<file path="src/rtl/hazard_ctrl_unit.sv">
// Pipeline hazard controller: latch enables/flushes, PC enable, EX forwarding, halt-drain FSM, perf counters.
// Optional feature macro: HZU_FWD_EN (EX-stage forwarding; otherwise every RAW hazard stalls).
module hazard_ctrl_unit #(
    parameter int REGW      = 5,
    parameter int DRAIN_CYC = 3,
    parameter int CNTW      = 16
) (
    input  logic            CLK,
    input  logic            RST,
    input  logic            ihit,
    input  logic            dmem_req,
    input  logic            dhit,
    input  logic            halt_id,
    input  logic            branch_taken,
    input  logic            jump,
    input  logic [REGW-1:0] ifid_rs,
    input  logic [REGW-1:0] ifid_rt,
    input  logic [REGW-1:0] idex_rs,
    input  logic [REGW-1:0] idex_rt,
    input  logic [REGW-1:0] idex_rd,
    input  logic            idex_wen,
    input  logic            idex_load,
    input  logic [REGW-1:0] exmem_rd,
    input  logic            exmem_wen,
    input  logic [REGW-1:0] memwb_rd,
    input  logic            memwb_wen,
    output logic            pc_en,
    output logic            en_ifid,
    output logic            en_idex,
    output logic            en_exmem,
    output logic            en_memwb,
    output logic            flush_ifid,
    output logic            flush_idex,
    output logic            flush_memwb,
    output logic [1:0]      fwd_a,
    output logic [1:0]      fwd_b,
    output logic            halted,
    output logic [CNTW-1:0] cnt_dstall,
    output logic [CNTW-1:0] cnt_istall,
    output logic [CNTW-1:0] cnt_flush
);

    typedef enum logic [1:0] {RUN, DRAIN, HALTED} state_t;

    localparam int DCW = (DRAIN_CYC < 1) ? 1 : $clog2(DRAIN_CYC + 1);
    localparam logic [DCW-1:0] DRAIN_LAST = DCW'(DRAIN_CYC);

    state_t          state, state_nxt;
    logic [DCW-1:0]  dcnt, dcnt_nxt;
    logic            redir_pend, redir_pend_nxt;
    logic            dmiss, redir, lduse, imiss;
    logic            inc_d, inc_i, inc_f;
    logic            pc_en_c, en_ifid_c, en_idex_c, en_exmem_c, en_memwb_c;
    logic            flush_ifid_c, flush_idex_c, flush_memwb_c;

    function automatic logic writes_src(input logic wen, input logic [REGW-1:0] rd,
                                        input logic [REGW-1:0] rs, input logic [REGW-1:0] rt);
        return wen && (rd != '0) && ((rd == rs) || (rd == rt));
    endfunction

    function automatic logic [CNTW-1:0] sat_inc(input logic [CNTW-1:0] v, input logic inc);
        if (inc && (v != {CNTW{1'b1}}))
            return v + CNTW'(1);
        return v;
    endfunction

`ifdef HZU_FWD_EN
    function automatic logic [1:0] fwd_sel(input logic [REGW-1:0] src);
        if (exmem_wen && (exmem_rd != '0) && (exmem_rd == src))
            return 2'b01;
        if (memwb_wen && (memwb_rd != '0) && (memwb_rd == src))
            return 2'b10;
        return 2'b00;
    endfunction

    assign lduse = idex_load && writes_src(idex_wen, idex_rd, ifid_rs, ifid_rt);
    assign fwd_a = RST ? 2'b00 : fwd_sel(idex_rs);
    assign fwd_b = RST ? 2'b00 : fwd_sel(idex_rt);
`else
    // Without forwarding, any in-flight writer of an ID source holds ID until it retires.
    logic unused_fwd_inputs;
    assign unused_fwd_inputs = ^{idex_rs, idex_rt, idex_load};
    assign lduse = writes_src(idex_wen, idex_rd, ifid_rs, ifid_rt)
                 | writes_src(exmem_wen, exmem_rd, ifid_rs, ifid_rt)
                 | writes_src(memwb_wen, memwb_rd, ifid_rs, ifid_rt);
    assign fwd_a = 2'b00;
    assign fwd_b = 2'b00;
`endif

    assign dmiss = dmem_req & ~dhit;
    assign redir = branch_taken | jump | redir_pend;
    assign imiss = ~ihit;

    always_comb begin
        pc_en_c        = 1'b1;
        en_ifid_c      = 1'b1;
        en_idex_c      = 1'b1;
        en_exmem_c     = 1'b1;
        en_memwb_c     = 1'b1;
        flush_ifid_c   = 1'b0;
        flush_idex_c   = 1'b0;
        flush_memwb_c  = 1'b0;
        state_nxt      = state;
        dcnt_nxt       = dcnt;
        redir_pend_nxt = redir_pend;
        inc_d          = 1'b0;
        inc_i          = 1'b0;
        inc_f          = 1'b0;

        if (state == HALTED) begin
            pc_en_c    = 1'b0;
            en_ifid_c  = 1'b0;
            en_idex_c  = 1'b0;
            en_exmem_c = 1'b0;
            en_memwb_c = 1'b0;
        end else if (dmiss) begin
            pc_en_c       = 1'b0;
            en_ifid_c     = 1'b0;
            en_idex_c     = 1'b0;
            en_exmem_c    = 1'b0;
            en_memwb_c    = 1'b0;
            flush_memwb_c = 1'b1;
            inc_d         = 1'b1;
            // EX redirect seen while frozen must survive until the miss resolves.
            if (branch_taken || jump)
                redir_pend_nxt = 1'b1;
        end else if (redir) begin
            flush_ifid_c   = 1'b1;
            flush_idex_c   = 1'b1;
            inc_f          = 1'b1;
            redir_pend_nxt = 1'b0;
            if (state == DRAIN) begin
                state_nxt = RUN;
                dcnt_nxt  = '0;
            end
        end else if (state == DRAIN) begin
            pc_en_c      = 1'b0;
            flush_ifid_c = 1'b1;
            dcnt_nxt     = dcnt + DCW'(1);
            if (dcnt_nxt == DRAIN_LAST)
                state_nxt = HALTED;
        end else begin
            if (lduse) begin
                pc_en_c      = 1'b0;
                en_ifid_c    = 1'b0;
                flush_idex_c = 1'b1;
            end else if (imiss) begin
                pc_en_c      = 1'b0;
                flush_ifid_c = 1'b1;
                inc_i        = 1'b1;
            end
            // Halt commits to draining only once it actually moves into EX.
            if (halt_id && !lduse) begin
                state_nxt = DRAIN;
                dcnt_nxt  = '0;
            end
        end
    end

    assign pc_en       = pc_en_c & ~RST;
    assign en_ifid     = en_ifid_c & ~RST;
    assign en_idex     = en_idex_c & ~RST;
    assign en_exmem    = en_exmem_c & ~RST;
    assign en_memwb    = en_memwb_c & ~RST;
    assign flush_ifid  = flush_ifid_c | RST;
    assign flush_idex  = flush_idex_c | RST;
    assign flush_memwb = flush_memwb_c | RST;
    assign halted      = (state == HALTED);

    always_ff @(posedge CLK or posedge RST) begin
        if (RST) begin
            state      <= RUN;
            dcnt       <= '0;
            redir_pend <= 1'b0;
            cnt_dstall <= '0;
            cnt_istall <= '0;
            cnt_flush  <= '0;
        end else begin
            state      <= state_nxt;
            dcnt       <= dcnt_nxt;
            redir_pend <= redir_pend_nxt;
            cnt_dstall <= sat_inc(cnt_dstall, inc_d);
            cnt_istall <= sat_inc(cnt_istall, inc_i);
            cnt_flush  <= sat_inc(cnt_flush, inc_f);
        end
    end

endmodule
</file>
<file path="config.mk">
export PLATFORM = ihp-sg13g2
export DESIGN_NAME = hazard_ctrl_unit
export DESIGN_NICKNAME = d
export VERILOG_FILES = /design/src/rtl/hazard_ctrl_unit.sv
export SDC_FILE = /design/constraint.sdc
export NUM_CORES = 1
export LEC_CHECK = 0
export BUFFER_PORTS_ARGS = -buffer_cell sg13g2_buf_2
export CAP_MARGIN = 20
export CORE_MARGIN = 18
export CORE_UTILIZATION = 52
export DETAILED_ROUTE_END_ITERATION = 6
export PLACE_DENSITY = 0.82
export SYNTH_ARGS = -nofsm -noshare
export SYNTH_HDL_FRONTEND = slang
export SYNTH_SLANG_ARGS = --single-unit
</file>
<file path="constraint.sdc">
create_clock -name CLK -period 1.68 [get_ports CLK]
set_input_delay 0.084 -clock CLK [delete_from_list [all_inputs] [get_ports CLK]]
set_output_delay 0.084 -clock CLK [all_outputs]
set_load 0.1 [all_outputs]
</file>
Yosys cells after proc, flatten, opt, wreduce, memory -nomap -nowiden
Cells that the tools add are included.
- equality and inequality tests: 15
- $add $sub $neg: 4
- bitwise operators: 15
- reductions and logical operators: 23
- multiplexer cells: 50
- operators with widths (cell ; number):
    adder 16 x 1 -> 16 bit, second input constant ; 3
    two-way mux 16 bit ; 3
    != test 16 bit, second input constant ; 3
    two-way mux 1 bit ; 39
    equality test 5 bit ; 6
    two-way mux 2 bit ; 8
    nonzero test 5 bit ; 3
    logical AND 1 bit ; 10
    OR 1 bit ; 7
    AND reduction 5 bit ; 1
    bitwise AND 1 bit ; 4
    equality test 2 bit, second input constant ; 2
    logical OR 1 bit ; 4
    != test 2 x 1 -> 1 bit, second input constant ; 2
    inverter 1 bit ; 4
    AND reduction 4 bit ; 1
    nonzero test 2 bit ; 2
    != test 3 x 2 -> 1 bit, second input constant ; 1
    AND reduction 3 bit ; 1
    adder 2 x 1 -> 2 bit, second input constant ; 1
    equality test 2 x 1 -> 1 bit, second input constant ; 1
    zero test 1 bit ; 1
- bits in registers: 53
- bits of input ports: 47
- output and inout port bits: 61

Depth between registers and ports, before layout
Gate-level depths: netlist of the first run.
- depth in word-level cells: 12
- mapped depth: 8

Worst setup path before layout of the first run
Ideal clock, no wire load.
- path kind: input-to-output
- start point: input port RST
- end point: output port en_idex
- stages: 4
- required time: 1.596 ns
- path slack: -0.342 ns
- buffers on the path: 1
- data arrival time: 1.938 ns
- path through: inv_1 nand2_1 inv_1 buf_1
- longest elaborated chain between the ends: 2
- ends and longest elaborated chain (item ; line ; RTL):
    start, declared ; 9 ; input logic RST,
    inverter 1 bit ; - ;
    bitwise AND 1 bit ; - ;
    end, declared ; 29 ; output logic en_idex,
No other way between the ends.

Final worst setup path of the first run
- start point: register cnt_istall[0]
- end point: register cnt_istall[3]
- longest elaborated chain between the ends: 3
- ends and longest elaborated chain (item ; line ; RTL):
    start, declared ; 39 ; output logic [CNTW-1:0] cnt_istall,
    start signal, assigned ; 183 ; cnt_istall <= sat_inc(cnt_istall, inc_i);
    parallel branches: the longest is 3 deep, another holds adder 16 x 1 -> 16 bit ; - ;
Several ways; the timed one is not identified. The select of a mux whose other input is x is not followed.
A chain may end at the register's enable or synchronous reset.

==> summary.md, run 1 <==
| Metric | Value |
|---|---|
| Initial Utilization | 53.7% |
| Final Hold Violating Endpoints | 0 |
| Max-fanout violation count | 0 |
| Setup TNS | 0 ns |
| First-pass iteration count of the detailed router | 4 |
| Synth area leader | dfrbpq_1 |
| Tmin final | 1.42 ns |
| Synth cell types | 33 |
| FF+latch count, synth | 53 |
| IO Pins | 108 |
| Fin cells | 422 |
| Worst path slowest cell | dfrbpq_1 |
| Critical Path RT | 1.78 ns |
| Critical-path cell list | and4_2 > nand4_1 > nor4_1 > nand2b_2 > nor4_2 > buf_1 > nand4_1 > xnor2_1 |
| Fmax | 705 MHz |
| Worst min path class | input pin to flop |
| PD cells | 597 nW/um^2 |
| Setup violators final | 0 |
| Synth-to-Final Area Change | 19.9% |
| Syn_area_per_cell | 17.3 um^2 |
| Most frequent cells in the layout | buf_2, dfrbpq_1, xnor2_1, nand3_1, nand2_1 |
| Tap cell count | 0 |
| Commonest non-fill, non-tap cell in the layout | buf_2 |
| Post-Route WL | 10300 um |
| Vias in the first global route | 2522 |
| ANT cells | 0 |
| Top sig layer | Metal5 |
| Die area | 18700 um^2 |
| First-pass GRT wire length | 16200 um |
| Pins Over Slew Limit | 0 |
| Worst-Skew Late Latency | 0.23 ns |
| Critical Path Sink Type | flop |
| TritonCTS clock tree | done |
| Overall via count from detail_route | 2407 |
| Status | finished, final reports clean |
| Initial antenna violation count | 0 |
| Top cells by area, synth | dfrbpq_1, xnor2_1, xor2_1, nand3_1, nand2_1 |
| Post-DP HPWL | 8510 um |
| RSZ-0062 raised after global routing | no |
| RePlAce Congestion | 0.597 |
| Gr ovfl total | 0 |
| Mapped Cells | 306 |
| Wirelength per Cell | 24.3 um |
| Metal2 wire length | 5530 um |
| Via density | 5.70 |
| Share of cells above drive strength 1 | 26.1% |
| Antenna Nets Post-Route | 0 |
| Startpoint types | flop |
| Max cap viols | 0 |
| Share of the synthesized area in the top cell type | 49.0% |
| Slew margin rel. | 87.3% |
| CP arrival | 1.52 ns |
| Mapped cell area | 5290 um^2 |
| Cts hold-fix bufs | 0 |
| Setup Fix Bufs, Post-CTS | 0 |
| Largest net degree at the start of global routing | 9 |
| Routed Metal3 length | 4550 um |
| CTS buffer count | 9 |
| GR Util All Layers | 7.53% |
| CTS max path bufs | 2 |
| Clk sink count | 53 |
| Peak VDD IR | 7.30 mV |
| # DRC | 0 |
| Seq/Total Area, Yosys | 49.0% |
| Ys Warns | 1 |
| Die Y | 137 um |
| WL Metal4 | 173 um |
| Leakage | 257 nW |
| Final Cycle Share | 84.4% |
| CTS resizes | 0 |
| Critical Path Max Stage Delay | 0.25 ns |
| Clk root buf | buf_4 |
| Iteration-0 DRC count of the detailed router | 159 |
| Worst Max-Slew Pin Slew | 0.318 ns |
| Dpl cells | 410 |
| Fin nets | 468 |
| IO Port Bufs | 92 |
| Die Wd | 137 um |
| Most used cell, CP | nand4_1 |
| Core region area | 9860 um^2 |
| CP max FO | 8 |
| Clock Skew | 0.00578 ns |
| CTS H-tree lvls | 3 |
| Row count | 26 |
| Kind of critical path | flop to flop |
| Worst-path clk slew | 0.05 ns |
## cells in the mapped netlist
library cell,count
nor3_1,13
or2_1,2
xnor2_1,42
nor2_1,17
buf_8,1
nand3_1,30
nand2b_1,4
buf_1,6
buf_2,1
inv_1,15
nor2b_1,3
nand2_1,29
o21ai_1,9
a22oi_1,1
a21oi_1,12
and4_2,1
a221oi_1,1
or4_1,3
and3_1,3
or3_2,1
nand2b_2,1
xor2_1,27
nor4_2,1
nor4_1,3
and4_1,3
nand4_1,10
a21o_1,2
mux2_1,3
and2_1,4
dfrbpq_1,53
nor3_2,3
nand2_2,1
tielo,1
## cell families after synthesis
family                 synth area share (%)
AO/OA/AOI/OAI                          4.56
other                                 0.137
buffers and inverters                  2.98
AND/OR/NAND/NOR                        23.3
XOR/XNOR                               18.9
flip-flops                             49.0
multiplexers                           1.03
## worst paths after layout
check                                           from                          to  slack, ns  cells past startpoint
setup / recovery           cnt_istall[0]$_DFFE_PP0P_   cnt_istall[3]$_DFFE_PP0P_       0.26                      8
hold / removal                               halt_id        state[0]$_DFFE_PP0P_       0.08                      3
setup reg to reg           cnt_istall[0]$_DFFE_PP0P_   cnt_istall[3]$_DFFE_PP0P_       0.26                      8
hold reg to reg            cnt_flush[12]$_DFFE_PP0P_   cnt_flush[12]$_DFFE_PP0P_       0.30                      1
max in group asynchronous                        RST  cnt_istall[10]$_DFFE_PP0P_       1.05                      4
min in group asynchronous                        RST         dcnt[0]$_DFFE_PP0P_       0.13                      2
## where the power goes
group	switching, W	internal, W
Combinational	0.000923	0.000265
Clock	0.000259	0.000203
Sequential	0.000151	0.00199
## routing by layer
| layer | vias up | GRT usage [%] |
|---|---|---|
| Metal3 | 39 | 11.7 |
| Metal4 | 2 | 0.0737 |
| Metal2 | 1063 | 19.3 |
| Metal5 | - | 0 |
| Metal1 | 1303 | - |
## layout make-up
type	count	area [um^2]
Fill cell	488	3510
Clock inverter	3	16.3
Sequential cell	53	2600
Clock buffer	9	131
Multi-Input combinational cell	229	2530
Tie cell	4	29.0
Timing Repair Buffer	109	958
Inverter	15	83.5
## sequential cells by signal, indices dropped and copies added, names as in the netlist
signal / cells
cnt_dstall: 16
cnt_flush: 16
cnt_istall: 16
dcnt: 2
redir_pend: 1
state: 2
## metrics by stage
step           instance area (um^2)  setup slack, ns  hold WS, ns  power, W  utilization [%]
6_report                       6350            0.261       0.0818   0.00379             64.4
5_1_grt                        6350            0.115       0.0611   0.00392             64.4
4_1_cts                        6350            0.245       0.0691   0.00381             64.4
3_5_place_dp                   6200            0.264        0.282   0.00335             62.9
3_3_place_gp                   6200            0.317        0.277   0.00332             62.9
2_1_floorplan                  5320           0.0890        0.205   0.00307                -
## worst max-delay path: cells and delay by family (launching register included)
family / cells / cell delay, ns
buffers and inverters: 1 / 0.15
AND/OR/NAND/NOR: 6 / 0.79
XOR/XNOR: 1 / 0.10
flip-flops: 1 / 0.25
Note: power is estimated with default switching activity, not from simulation.
==> run 2: changes to the inputs <==
--- a/config.mk
+++ b/config.mk
@@ -5,12 +5,13 @@
 export SDC_FILE = /design/constraint.sdc
 export NUM_CORES = 1
 export LEC_CHECK = 0
+export ABC_AREA = 1
 export BUFFER_PORTS_ARGS = -buffer_cell sg13g2_buf_2
 export CAP_MARGIN = 20
 export CORE_MARGIN = 18
-export CORE_UTILIZATION = 52
+export CORE_UTILIZATION = 49
 export DETAILED_ROUTE_END_ITERATION = 6
-export PLACE_DENSITY = 0.82
+export PLACE_DENSITY = 0.79
 export SYNTH_ARGS = -nofsm -noshare
 export SYNTH_HDL_FRONTEND = slang
 export SYNTH_SLANG_ARGS = --single-unit
==> constraint.sdc (replaced) <==
create_clock -name CLK -period 1.3 [get_ports CLK]
set_input_delay 0.065 -clock CLK [delete_from_list [all_inputs] [get_ports CLK]]
set_output_delay 0.065 -clock CLK [all_outputs]
set_load 0.1 [all_outputs]
==> run 2 against run 1 <==
The run now ends with setup timing unresolved. Die area grew 18%. Cell count rose by 68%. Worst setup slack worse by 0.55 ns. Sequential share of layout area shrank 11 points. Sequential cell count unchanged. Combinational power grew 92%. Via count increased by 60%. Fmax decreased by 11%. Register-to-register slack got worse by 0.55 ns. Hold slack better by 0.064 ns. Synthesized area rose by 18%.
==> summary.md, run 2 <==
| Metric | Value |
|---|---|
| Ys Warns | 1 (unchanged) |
| Fmax | 631 MHz (-11%) |
| Die Wd | 149 um (+8.8%) |
| Failing checks | setup timing |
| WL Metal4 | 830 um (+380%) |
| Leakage | 273 nW (+6.0%) |
| Synth area leader | dfrbpq_1 |
| Max cap viols | 0 (unchanged) |
| Mapped cell area | 6250 um^2 (+18%) |
| FF-to-FF path depth | 13 (+5) |
| Setup violators final | 48 (+48) |
| Die area | 22200 um^2 (+18%) |
| # DRC | 0 (unchanged) |
| Most frequent cells in the layout | buf_1, buf_2, nand2_2, nand2_1, nand3_1 |
| Initial Utilization | 50.7% (-3.0 points) |
| Initial antenna violation count | 0 (unchanged) |
| RR Endpoint | cnt_istall[9]$_DFFE_PP0P_ |
| Seq/Total Area, Yosys | 41.6% (-7.5 points) |
| Worst-Skew Late Latency | 0.24 ns (about the same) |
| First-pass iteration count of the detailed router | 4 (unchanged) |
| Via density | 5.44 (-4.7%) |
| Worst-path clk slew | 0.06 ns (about the same) |
| Mapped Cells | 450 (+47%) |
| FF-to-FF setup slack | -0.29 ns (-0.55 ns) |
| Row count | 29 (+12%) |
| RePlAce Congestion | 0.549 (-8.1%) |
| Critical Path Max Stage Delay | 0.20 ns (-0.05 ns) |
| Startpoint types | flop |
| Share of the synthesized area in the top cell type | 41.6% (-7.5 points) |
| ANT cells | 0 (unchanged) |
| Synth-to-Final Area Change | 42.6% |
| GR Util All Layers | 9.80% (+2.3 points) |
| Tap cell count | 0 (unchanged) |
| Critical Path RT | 1.42 ns (-0.36 ns) |
| FF+latch count, synth | 53 (unchanged) |
| CP max FO | 7 (-1) |
| Kind of critical path | flop to flop |
| Cts hold-fix bufs | 0 (unchanged) |
| Wirelength per Cell | 22.5 um (-7.4%) |
| Antenna Nets Post-Route | 0 (unchanged) |
| Worst setup margin | -0.285 ns (-0.546 ns) |
| Final Hold Violating Endpoints | 0 (unchanged) |
| Status | complete, but fails checks |
| Clk sink count | 53 (unchanged) |
| Fin nets | 752 (+61%) |
| Worst hold slack | 0.146 ns (+0.0641 ns) |
| Clk root buf | buf_4 |
| # fillers | 593 (+22%) |
| Slew margin rel. | 89.3% (+2.0 points) |
| Post-route cell area | 8900 um^2 (+40%) |
| Die Y | 149 um (+8.8%) |
| Core region area | 12300 um^2 (+25%) |
| Critical-path cell list | nand2_2 > nor3_2 > nand4_1 > nor3_2 > nand4_1 > buf_2 > nor3_2 > nand3_1 > buf_4 > nand2_2 > buf_2 > nand2_2 > nand2_1 |
| Gr ovfl total | 0 (unchanged) |
| Count leader, synth | nand2_1 |
| Syn_area_per_cell | 13.9 um^2 (-20%) |
| Worst Max-Slew Pin Slew | 0.268 ns (-0.0502 ns) |
| CP arrival | 1.70 ns (+0.18 ns) |
| Final Cycle Share | 122% (+37 points) |
| Largest regs | cnt_dstall (16), cnt_flush (16), cnt_istall (16) |
| Share of cells above drive strength 1 | 36.1% (+10 points) |
| PD cells | 635 nW/um^2 (+6.4%) |
| Peak VDD IR | 14.6 mV (+100%) |
| Metal2 wire length | 9140 um (+65%) |
| Top cells by area, synth | dfrbpq_1, nand2_1, nand3_1, xnor2_1, xor2_1 |
| CTS max path bufs | 2 (unchanged) |
| RSZ-0062 raised after global routing | yes |
| First-pass GRT wire length | 25000 um (+54%) |
| Synth cell types | 28 (-15%) |
| Main synth FF type | dfrbpq_1 |
| Placed cell area | 7810 um^2 (+26%) |
| Clock Skew | 0.00932 ns (+0.00354 ns) |
| Pins Over Slew Limit | 0 (unchanged) |
| CP Buf/Inv Count | 3 (+2) |
| Worst path slowest cell | dfrbpq_2 |
| Post-DP HPWL | 11200 um (+32%) |
| Iteration-0 DRC count of the detailed router | 349 (+120%) |
| Max-fanout violation count | 0 (unchanged) |
| Worst min path class | input pin to asynchronous set/reset pin |
| CP top delay family | simple AND/OR/NAND/NOR gates |
| IO Port Bufs | 92 (unchanged) |
| Tmin final | 1.59 ns (+0.166 ns) |
| Post-Route WL | 16000 um (+56%) |
| CTS H-tree lvls | 3 (unchanged) |
| Largest net degree at the start of global routing | 9 (unchanged) |
| Top sig layer | Metal4 |
| Vias in the first global route | 3852 (+53%) |
| Routed Metal3 length | 6010 um (+32%) |
| IO Pins | 108 (unchanged) |
| Reg2reg start | cnt_istall[0]$_DFFE_PP0P_ |
| Most frequent cells after synthesis | nand2_1, dfrbpq_1, inv_1, nand3_1, nor2_1 |
| CTS buffer count | 9 (unchanged) |
| Critical Path Sink Type | flop |
| Overall via count from detail_route | 3859 (+60%) |
| Commonest non-fill, non-tap cell in the layout | buf_1 |
| TritonCTS clock tree | done |
| Fin cells | 710 (+68%) |
| Dpl cells | 611 (+49%) |
run 2: changes by cell type after synthesis, moves of 4 or more:
cell	change
xnor2_1	-14
buf_1	+4
inv_1	+31
nand2_2	+28
xor2_1	-5
a21oi_1	+4
nand3_1	+16
nor2_1	+19
buf_4	+5
nor2b_2	+4
nor3_2	+4
nand2_1	+66
run 2: metal layers:
layer / GRT usage (%) / vias to the layer above
Metal5: 0 / -
Metal4: 0.273 / 0
Metal3: 13.2 / 146
Metal2: 27.5 / 1734
Metal1: - / 1979
run 2: cell families (layout without fill, tap and decap cells):
kind of cell           count (synthesis)  in the layout  share of synthesized area [%]
AND/OR/NAND/NOR                      257            257                           36.0
buffers and inverters                 64            321                           7.00
flip-flops                            53             53                           41.6
XOR/XNOR                              50             50                           11.6
AO/OA/AOI/OAI                         25             25                           3.72
other                                  1              4                          0.116
run 2: area by class of cell:
type	instances	area [um^2]	share of cell area [%]
multi-input cells	332	3410	38.3
clock buffers	13	160	1.79
clock inverters	3	16.3	0.183
tie cells	4	29.0	0.326
flip-flops and latches	53	2630	29.6
repair buffers	259	2380	26.7
inverters	46	276	3.10
run 2: where the power goes:
part	total [W]	switching [W]	internal, W
registers	0.00268	0.000107	0.00258
logic	0.00228	0.00154	0.000741
clock network	0.000690	0.000392	0.000298
run 2: worst max path at each step:
stage               cells past startpoint                 startpoint                        end
global route                           13  cnt_istall[1]$_DFFE_PP0P_  cnt_istall[9]$_DFFE_PP0P_
floorplan                              15   cnt_flush[1]$_DFFE_PP0P_   cnt_flush[9]$_DFFE_PP0P_
finish                                 13  cnt_istall[0]$_DFFE_PP0P_  cnt_istall[9]$_DFFE_PP0P_
detailed placement                     12  cnt_istall[1]$_DFFE_PP0P_  cnt_istall[5]$_DFFE_PP0P_
global placement                       12  cnt_istall[1]$_DFFE_PP0P_  cnt_istall[6]$_DFFE_PP0P_
CTS                                    13  cnt_istall[1]$_DFFE_PP0P_  cnt_istall[9]$_DFFE_PP0P_
run 2: worst register-to-register path, stage by stage (launching register included):
cell and delay, ns:
dfrbpq_2 0.20, nand2_2 0.06, nor3_2 0.11, nand4_1 0.19, nor3_2 0.15, nand4_1 0.12, buf_2 0.12, nor3_2 0.08
nand3_1 0.09, buf_4 0.11, nand2_2 0.05, buf_2 0.09, nand2_2 0.04, nand2_1 0.04
run 2: metrics by stage:
stage / util, % / worst slack (ns) / total power [W] / setup TNS, ns
final: 72.3 / -0.285 / 0.00565 / -11.18
after global routing: 72.3 / -0.412 / 0.00590 / -17.01
after CTS: 70.4 / -0.202 / 0.00552 / -8.22
after detailed placement: 63.4 / -0.224 / 0.00470 / -8.56
after global placement: 63.4 / -0.156 / 0.00465 / -4.27
after floorplan: - / -0.474 / 0.00418 / -19.62
run 2: timing repair:
| item | 4_1_cts | 5_1_grt |
|---|---|---|
| setup buffers | 74 | 20 |
| setup endpoints to repair | 54 | 57 |
| pin swaps | 14 | 22 |
| gates resized for setup | 34 | 38 |
==> run 3: changes to the inputs <==
--- a/config.mk
+++ b/config.mk
@@ -12,6 +12,7 @@
 export CORE_UTILIZATION = 49
 export DETAILED_ROUTE_END_ITERATION = 6
 export PLACE_DENSITY = 0.79
+export SKIP_LAST_GASP = 1
 export SYNTH_ARGS = -nofsm -noshare
 export SYNTH_HDL_FRONTEND = slang
 export SYNTH_SLANG_ARGS = --single-unit
==> run 3 against run 2 <==
The run still ends with setup timing unresolved. Via count rose by 0.36%. Hold slack barely moved. Count of clock-buffer cells in the layout did not move. Fmax barely moved. Largest power group unchanged.
==> summary.md, run 3 (same netlist as run 2, synthesis figures left out) <==
| Metric | Value |
|---|---|
| Status | complete, but fails checks |
| Failing checks | setup timing |
| Share of cells above drive strength 1 | 34.6% (-1.4 points) |
| CTS buffer count | 9 (unchanged) |
| CTS H-tree lvls | 3 (unchanged) |
| Metal2 wire length | 9170 um (+0.28%) |
| Cts hold-fix bufs | 0 (unchanged) |
| Worst min path class | input pin to asynchronous set/reset pin |
| Gr ovfl total | 0 (unchanged) |
| Die area | 22200 um^2 (unchanged) |
| Max-fanout violation count | 0 (unchanged) |
| Worst-path clk slew | 0.06 ns (about the same) |
| Vias in the first global route | 3850 (-0.052%) |
| Worst-Skew Late Latency | 0.24 ns (about the same) |
| Largest net degree at the start of global routing | 9 (unchanged) |
| Synth-to-Final Area Change | 42.2% |
| RR Endpoint | cnt_istall[9]$_DFFE_PP0P_ |
| Worst setup margin | -0.286 ns (-0.000604 ns) |
| Peak VDD IR | 14.6 mV (-0.38%) |
| Commonest non-fill, non-tap cell in the layout | buf_1 |
| Final Cycle Share | 122% (about the same) |
| Tap cell count | 0 (unchanged) |
| CTS max path bufs | 2 (unchanged) |
| Fmax | 631 MHz (about the same) |
| Die Y | 149 um (unchanged) |
| RePlAce Congestion | 0.549 (unchanged) |
| RSZ-0062 raised after global routing | yes |
| Antenna Nets Post-Route | 0 (unchanged) |
| Worst Max-Slew Pin Slew | 0.268 ns (+0.000375 ns) |
| CP arrival | 1.70 ns (about the same) |
| Iteration-0 DRC count of the detailed router | 319 (-8.6%) |
| Setup TNS | -10.92 ns (+0.260 ns) |
| Critical Path RT | 1.42 ns (about the same) |
| DP Worst Slack | -0.224 ns (unchanged) |
| Setup crit start | cnt_istall[0]$_DFFE_PP0P_ |
| IO Port Bufs | 92 (unchanged) |
| IO Pins | 108 (unchanged) |
| Overall via count from detail_route | 3873 (+0.36%) |
| Most frequent cells in the layout | buf_1, buf_2, nand2_2, nand2_1, nand3_1 |
| FF-to-FF setup slack | -0.29 ns (about the same) |
| First-pass GRT wire length | 25000 um (unchanged) |
| Routed Metal3 length | 5950 um (-0.90%) |
| Reg2reg start | cnt_istall[0]$_DFFE_PP0P_ |
| Initial Utilization | 50.7% (unchanged) |
| Tmin final | 1.59 ns (+0.000604 ns) |
| Row count | 29 (unchanged) |
| Critical Path Sink Type | flop |
| Util after Layout | 72.1% (-0.18 points) |
| WL Metal4 | 748 um (-9.9%) |
| Top sig layer | Metal5 |
| # DRC | 0 (unchanged) |
| Post-Route WL | 15900 um (-0.64%) |
| Clock Skew | 0.0108 ns (+0.00148 ns) |
| Fin nets | 752 (unchanged) |
| Die Wd | 149 um (unchanged) |
| Clk root buf | buf_4 |
| Pins Over Slew Limit | 0 (unchanged) |
| Initial antenna violation count | 0 (unchanged) |
| Max cap viols | 0 (unchanged) |
| Final Hold Violating Endpoints | 0 (unchanged) |
| Wirelength per Cell | 22.4 um (-0.64%) |
| Via density | 5.45 (+0.36%) |
| TritonCTS clock tree | done |
| Post-DP HPWL | 11200 um (unchanged) |
| GR Util All Layers | 9.80% (unchanged) |
| Leakage | 274 nW (+0.36%) |
| FF-to-FF path depth | 13 (unchanged) |
| Kind of critical path | flop to flop |
| CP max FO | 7 (unchanged) |
| First-pass iteration count of the detailed router | 5 (+1) |
| Largest regs | cnt_dstall (16), cnt_flush (16), cnt_istall (16) |
| PD cells | 634 nW/um^2 (about the same) |
| Clk sink count | 53 (unchanged) |
| # fillers | 593 (unchanged) |
| Core region area | 12300 um^2 (unchanged) |
| Setup violators final | 48 (unchanged) |
| Slew margin rel. | 89.3% (about the same) |
| ANT cells | 0 (unchanged) |
| Startpoint types | flop |
==> run 3: cell types whose count changed in the layout (fill, tap and decap cells not counted) <==
cell,previous run,this run
buf_1,136,146
inv_4,3,2
inv_2,5,6
buf_2,105,95
==> run 3: area by class of cell <==
type,count,area [um^2],share of cell area (%)
inverter,46,272,3.06
clock buffer,13,160,1.80
tie,4,29.0,0.327
multi-input combinational,332,3410,38.4
clock inverter,3,16.3,0.184
sequential,53,2630,29.6
timing repair buffer,259,2360,26.6
==> run 3: report_power, final <==
| group | switching (W) | total (W) | internal [W] |
|---|---|---|---|
| Sequential | 0.000102 | 0.00268 | 0.00258 |
| Combinational | 0.00153 | 0.00226 | 0.000727 |
| Clock | 0.000395 | 0.000693 | 0.000298 |
| Total | 0.00203 | 0.00563 | 0.00360 |
==> run 3: worst max-delay path by stage <==
stage	depth (start not counted)	to	slack (ns)
finish	13	cnt_istall[9]$_DFFE_PP0P_	-0.29
global route	13	cnt_istall[9]$_DFFE_PP0P_	-0.41
CTS	13	cnt_istall[9]$_DFFE_PP0P_	-0.20
detailed placement	12	cnt_istall[5]$_DFFE_PP0P_	-0.22
global placement	12	cnt_istall[6]$_DFFE_PP0P_	-0.16
floorplan	15	cnt_flush[9]$_DFFE_PP0P_	-0.47
==> run 3: what timing repair did <==
item / in CTS / in global routing
gates resized for setup: 34 / 27
cloned: 0 / 0
pin swaps: 14 / 21
setup buffers: 74 / 20
setup endpoints to repair: 54 / 57
==> run 3: stage by stage <==
| stage | total power, W | hold WS, ns | instance area (um^2) | instances |
|---|---|---|---|---|
| finish | 0.00563 | 0.146 | 8880 | 710 |
| global route | 0.00587 | 0.141 | 8880 | 710 |
| global placement | 0.00465 | 0.288 | 7810 | 611 |
| CTS | 0.00552 | 0.113 | 8670 | 699 |
| detailed placement | 0.00470 | 0.296 | 7810 | 611 |
| floorplan | 0.00418 | 0.212 | 6470 | 453 |
==> run 3: worst max-delay path, cell delays in order, from the launching register on <==
cell	delay, ns
dfrbpq_2	0.20
nand2_2	0.06
nor3_2	0.11
nand4_1	0.19
nor3_2	0.15
nand4_1	0.12
buf_2	0.12
nor3_2	0.08
nand3_1	0.09
buf_4	0.11
nand2_2	0.05
buf_2	0.09
nand2_2	0.04
nand2_1	0.04
==> run 3: routing by layer <==
metal | vias up | GRT usage, %
Metal5 | - | 0
Metal4 | 4 | 0.273
Metal3 | 152 | 13.2
Metal2 | 1736 | 27.5
Metal1 | 1981 | -
